File: src/rtl/regfile_pkg.sv
// regfile_pkg
// Shared constants for the register file with integrated busy-bit scoreboard.
// Holds the default data/address widths, the hardwired zero-register address
// and the upper bound on the number of read ports.
package regfile_pkg;
    localparam int DEF_WIDTH      = 32;
    localparam int DEF_ADDR_WIDTH = 5;
    localparam int ZERO_REG       = 0;
    localparam int MAX_NUM_READ   = 4;
endpackage

File: src/rtl/reg_scoreboard.sv
// reg_scoreboard
// One busy bit per architectural register. Issue sets the bit for its
// destination, writeback clears it; when both target the same register in
// one cycle the newer reservation (issue) wins. Register 0 never goes busy.
// Ports:
//   clock    - rising-edge clock
//   clear    - synchronous active-high reset, clears every busy bit
//   iss_en   - issue reserves iss_addr
//   iss_addr - destination being reserved
//   wr_en    - writeback releases wr_addr
//   wr_addr  - destination being released
//   busy_vec - current busy bits, bit 0 tied low
module reg_scoreboard
    import regfile_pkg::*;
#(
    parameter int ADDR_WIDTH = DEF_ADDR_WIDTH,
    parameter int DEPTH      = 2**ADDR_WIDTH
) (
    input  logic                  clock,
    input  logic                  clear,
    input  logic                  iss_en,
    input  logic [ADDR_WIDTH-1:0] iss_addr,
    input  logic                  wr_en,
    input  logic [ADDR_WIDTH-1:0] wr_addr,
    output logic [DEPTH-1:0]      busy_vec
);

    assign busy_vec[ZERO_REG] = 1'b0;

    generate
        for (genvar gi = 1; gi < DEPTH; gi++) begin : g_busy
            logic r_busy;
            logic w_set;
            logic w_clr;

            assign w_set = iss_en && (iss_addr == ADDR_WIDTH'(gi));
            assign w_clr = wr_en  && (wr_addr  == ADDR_WIDTH'(gi));

            // Set takes priority over clear: a same-cycle reissue is the
            // newer reservation and must stay pending.
            always_ff @(posedge clock) begin
                if (clear) begin
                    r_busy <= 1'b0;
                end else if (w_set) begin
                    r_busy <= 1'b1;
                end else if (w_clr) begin
                    r_busy <= 1'b0;
                end
            end

            assign busy_vec[gi] = r_busy;
        end
    endgenerate

endmodule

File: src/rtl/regfile_scoreboard.sv
// regfile_scoreboard
// Register file with NUM_READ combinational read ports, one write port,
// hardwired-zero register 0 and an integrated busy-bit scoreboard for
// read-after-write hazard detection.
// Optional build macro: REGFILE_BYPASS_EN -- when defined, a read that hits
// the register being written this cycle returns wr_data and reports not busy.
// Ports:
//   clock, clear         - clock and synchronous active-high reset
//   wr_en/wr_addr/wr_data - writeback port (also releases busy bit)
//   iss_en/iss_addr      - destination reservation from issue
//   rd_addr              - packed read addresses, port k at [k*ADDR_WIDTH +: ADDR_WIDTH]
//   rd_data              - packed read data, port k at [k*WIDTH +: WIDTH]
//   rd_busy              - per-port hazard flag
//   busy_vec, any_busy   - raw scoreboard bits and their OR
module regfile_scoreboard
    import regfile_pkg::*;
#(
    parameter int WIDTH      = DEF_WIDTH,
    parameter int ADDR_WIDTH = DEF_ADDR_WIDTH,
    parameter int NUM_READ   = 2,
    parameter int DEPTH      = 2**ADDR_WIDTH
) (
    input  logic                           clock,
    input  logic                           clear,
    input  logic                           wr_en,
    input  logic [ADDR_WIDTH-1:0]          wr_addr,
    input  logic [WIDTH-1:0]               wr_data,
    input  logic                           iss_en,
    input  logic [ADDR_WIDTH-1:0]          iss_addr,
    input  logic [NUM_READ*ADDR_WIDTH-1:0] rd_addr,
    output logic [NUM_READ*WIDTH-1:0]      rd_data,
    output logic [NUM_READ-1:0]            rd_busy,
    output logic [DEPTH-1:0]               busy_vec,
    output logic                           any_busy
);

    logic [WIDTH-1:0] r_regs [DEPTH];
    logic             w_wr_valid;

    assign w_wr_valid = wr_en && (wr_addr != ADDR_WIDTH'(ZERO_REG));

    // Storage is cleared by reset, so it stays in fabric registers rather
    // than block RAM; reads must also be asynchronous for 0-cycle latency.
    always_ff @(posedge clock) begin
        if (clear) begin
            for (int i = 0; i < DEPTH; i++) begin
                r_regs[i] <= '0;
            end
        end else if (w_wr_valid) begin
            r_regs[wr_addr] <= wr_data;
        end
    end

    reg_scoreboard #(
        .ADDR_WIDTH (ADDR_WIDTH),
        .DEPTH      (DEPTH)
    ) u_scoreboard (
        .clock    (clock),
        .clear    (clear),
        .iss_en   (iss_en),
        .iss_addr (iss_addr),
        .wr_en    (wr_en),
        .wr_addr  (wr_addr),
        .busy_vec (busy_vec)
    );

    assign any_busy = |busy_vec;

    generate
        for (genvar gi = 0; gi < NUM_READ; gi++) begin : g_rd
            logic [ADDR_WIDTH-1:0] w_addr;
            logic                  w_is_zero;

            assign w_addr    = rd_addr[gi*ADDR_WIDTH +: ADDR_WIDTH];
            assign w_is_zero = (w_addr == ADDR_WIDTH'(ZERO_REG));

`ifdef REGFILE_BYPASS_EN
            logic w_hit;
            // Write-before-read: the in-flight writeback value is visible
            // now and its destination is no longer a hazard.
            assign w_hit = w_wr_valid && (w_addr == wr_addr);
            assign rd_data[gi*WIDTH +: WIDTH] = w_is_zero ? '0      :
                                                w_hit     ? wr_data :
                                                            r_regs[w_addr];
            assign rd_busy[gi] = !w_is_zero && !w_hit && busy_vec[w_addr];
`else
            assign rd_data[gi*WIDTH +: WIDTH] = w_is_zero ? '0 : r_regs[w_addr];
            assign rd_busy[gi] = !w_is_zero && busy_vec[w_addr];
`endif
        end
    endgenerate

endmodule

File: config.mk
export PLATFORM = asap7
export DESIGN_NAME = regfile_scoreboard
export DESIGN_NICKNAME = d
export VERILOG_FILES = /design/src/rtl/regfile_pkg.sv /design/src/rtl/reg_scoreboard.sv /design/src/rtl/regfile_scoreboard.sv
export SDC_FILE = /design/constraint.sdc
export NUM_CORES = 2
export LEC_CHECK = 0
export BUFFER_PORTS_ARGS = -buffer_cell BUFx4_ASAP7_75t_R
export CAP_MARGIN = 15
export CORE_AREA = 1 1 41.7 41.9
export CORNER = TC
export DETAILED_ROUTE_END_ITERATION = 7
export DIE_AREA = 0 0 42.7 42.9
export PLACE_DENSITY = 0.74
export SKIP_LAST_GASP = 1
export SLEW_MARGIN = 20
export SYNTH_ARGS = -nofsm -noshare
export SYNTH_HDL_FRONTEND = slang
export SYNTH_SLANG_ARGS = --single-unit
File: constraint.sdc
# times in ps, capacitances in fF
create_clock -name clock -period 310 [get_ports clock]
set_clock_uncertainty 20 [all_clocks]
set_input_delay 31 -clock clock [delete_from_list [all_inputs] [get_ports clock]]
set_output_delay 31 -clock clock [all_outputs]
set_load 2 [all_outputs]
==> results.json <==
{
  "setup_tns_ps": -5903,
  "cp_data_arrival_time_ps": 366,
  "post_synth_num_cell_types": 39,
  "ys_ff_latch": 1023,
  "clkPwrFrac_pct": 34.9,
  "vias_per_cell": 9.22,
  "fmax_ghz": 2.40,
  "synthCells": 7210,
  "yosysWarnings": 1,
  "finalHoldViolCount": 0,
  "synth_top_cell_by_area": "DFFHQNx1",
  "rows": 151,
  "crit_type": "flip-flop to output port",
  "layout_common_cells": "1023 x DFFHQNx1, 925 x OA21x2, 839 x OAI21x1",
  "initial_core_util_pct": 54.4,
  "min_period_ps": 417,
  "clock_latency_ps": 117,
  "cts_buffer_depth": 3,
  "required_ps": 259,
  "hold_start": "wr_data[22]",
  "synth_area_per_cell_sq_um": 0.125,
  "dp_hpwl_microns": 18600,
  "area_growth_pct": 11.5,
  "outcome": "complete, but fails checks",
  "p_per_area_nw_per_um2": 8570,
  "fin_crit_sh_pct": 134,
  "yosysTopAreaCellShare_pct": 33.0,
  "post_drt_wl_per_cell_microns": 3.38,
  "p_sw_share_pct": 27.6,
  "drv_slew": 0,
  "worstMarginPinSlew_ps": 249,
  "multi_input_area_sq_um": 511,
  "cts_root_buffer": "BUFx8",
  "cts.sinks": 1023,
  "syn_nets": 7266,
  "fin_util_pct": 60.7,
  "synth_area_leaders": "DFFHQNx1 33%, OAI21x1 11%, OA21x2 10%",
  "grt_pass1_vias": 63600,
  "post-route-drc-count": 0,
  "track_usage_pct": 17.4,
  "grt_pass1_wl_microns": 39200,
  "grt_start_max_net_pins": 102,
  "rsz0062_at_grt": "yes",
  "die_y_microns": 42.9,
  "internal_power_mw": 6.25,
  "final_antenna_net_count": 0,
  "r2r_start": "u_scoreboard.g_busy[18].r_busy",
  "cts_tree": "built",
  "hold_class": "primary input to flip-flop",
  "peakVddDrop_mv": 5.62,
  "grt_overflow": 0,
  "cts_max_level": 2,
  "layout_commonest_cell": "DFFHQNx1",
  "ios": 155,
  "seq_area_sq_um": 298,
  "core-area_sq_um": 1660,
  "cap_violations": 0,
  "num_antenna_cells": 0,
  "layout.nets": 7778,
  "wl_microns": 27500,
  "switching_power_mw": 2.38,
  "fin_ws_ps": -107,
  "layout-drive-gt1-share_pct": 43.4,
  "place_inst": 7535,
  "cts_made_buffers": 56,
  "leakagePower_nw": 1070,
  "crit_start": "u_scoreboard.g_busy[29].r_busy",
  "fin_cells": 8141,
  "place_congestion": 0.622,
  "dieArea_sq_um": 1830,
  "numPortBuffers": 153,
  "setup_violations": 69,
  "p_seq_share_pct": 46.7,
  "fillers": 8166,
  "clk_pin_slew_worst_paths_ps": 18,
  "crit_path_max_fanout": 3,
  "die-width_microns": 42.7,
  "seq_area_frac_synth_pct": 33.0,
  "firstDrtPassIters": 5,
  "slew_headroom_pct": 22.2,
  "combPwrFrac_pct": 18.5,
  "critPathLaunchType": "flip-flop",
  "drtIter0Drc": 1947,
  "violations": "setup timing",
  "via_count": 75100,
  "end_kind": "output port",
  "syn_area_sq_um": 903
}
per-layer routing:
| layer | global-route usage [%] | wire length [microns] | vias up | share of wire, % |
|---|---|---|---|---|
| M2 | 39.3 | 8330 | 41200 | 30 |
| M3 | 36.1 | 13500 | 6728 | 49 |
| M1 | - | - | 26500 | - |
| M5 | 3.49 | 857 | 20 | 3.1 |
| M7 | 0.0210 | 7 | - | 0.025 |
| M6 | 0 | 22 | 4 | 0.080 |
| M4 | 5.49 | 4800 | 702 | 17 |
synth_stat cells:
cell type  instances
INVx3              1
AND2x4             1
INVx2              3
OR4x1              2
OA21x2           925
AO22x1            64
BUFx3             93
AO221x1           84
OAI21x1          839
NOR2x2             1
TIELOx1            1
NAND2x1          766
OR2x2             66
OA33x2             6
AOI22x1            7
AO32x1           150
AND2x2           163
AOI21x1            8
OR5x1             13
OA211x2          706
OA31x2            20
AND5x1             3
NAND2x2           26
AND3x1            90
AO31x2            45
OAI22x1            1
AOI211x1          64
INVx1            554
BUFx2            668
BUFx6f            57
NOR2x1            93
BUFx12f            3
AO21x1           279
OR3x1            318
NOR3x1             1
BUFx4f            21
AND4x1            11
DFFHQNx1        1023
AOI221x1          34
sequential cells by signal (all words and copies together) (netlist names):
name                        flops
u_scoreboard.g_busy.r_busy     31
r_regs                        992
worst paths after layout:
kind | to | slack (ps) | cells past startpoint
worst min-delay path | r_regs[31][22] | 6 | 4
worst max-delay path | rd_busy[1] | -107 | 6
worst min register to register | r_regs[2][22] | 46 | 2
worst max register to register | u_scoreboard.g_busy[18].r_busy | 114 | 5
worst max-delay path, cell delays in order, from the launching register on:
cell and delay (ps):
DFFHQNx1 69, NAND2x1 14, OA211x2 37, OA21x2 24
OR4x1 36, AO32x1 41, BUFx4f 25
metrics by stage:
stage / instance area, sq um / power, mW / hold slack [ps] / setup WS [ps]
detailed placement: 937 / 5.64 / 46.1 / -61.2
global route: 1010 / 8.74 / 0.147 / -118
global placement: 937 / 5.63 / 45.3 / -64.4
finish: 1010 / 8.62 / 6.16 / -107
CTS: 999 / 8.57 / 0.243 / -115
floorplan: 903 / 5.27 / 21.4 / 24.0
power groups by stage:
| stage | Combinational, mW | Clock (mW) | Sequential, mW |
|---|---|---|---|
| global placement | 1.46 | 0 | 4.17 |
| finish | 1.59 | 3.01 | 4.02 |
| detailed placement | 1.47 | 0 | 4.17 |
| global route | 1.63 | 3.09 | 4.02 |
| floorplan | 1.10 | 0 | 4.17 |
| CTS | 1.56 | 2.98 | 4.03 |
area by class of cell:
cell class / count / area share (%)
Tie cell: 1 / 0.00435
Sequential cell: 1023 / 29.6
Inverter: 558 / 2.46
Multi-Input combinational cell: 4786 / 50.8
Tap cell: 378 / 1.10
Timing Repair Buffer: 1296 / 13.6
Clock buffer: 83 / 2.21
Clock inverter: 16 / 0.174
logic make-up after synthesis:
| group | share of synthesized area (%) |
|---|---|
| AO/OA/AOI/OAI | 41.3 |
| other | 0.00485 |
| flip-flops | 33.0 |
| buffers and inverters | 10.3 |
| AND/OR/NAND/NOR | 15.3 |
what timing repair did:
action,in CTS,in global routing
setup buffers,264,79
pin swaps,302,213
hold endpoints to repair,1023,0
hold buffers,170,0
resized for setup,139,18
gates cloned,0,0
setup endpoints to repair,75,76
Note: power is estimated with default switching activity, not from simulation.
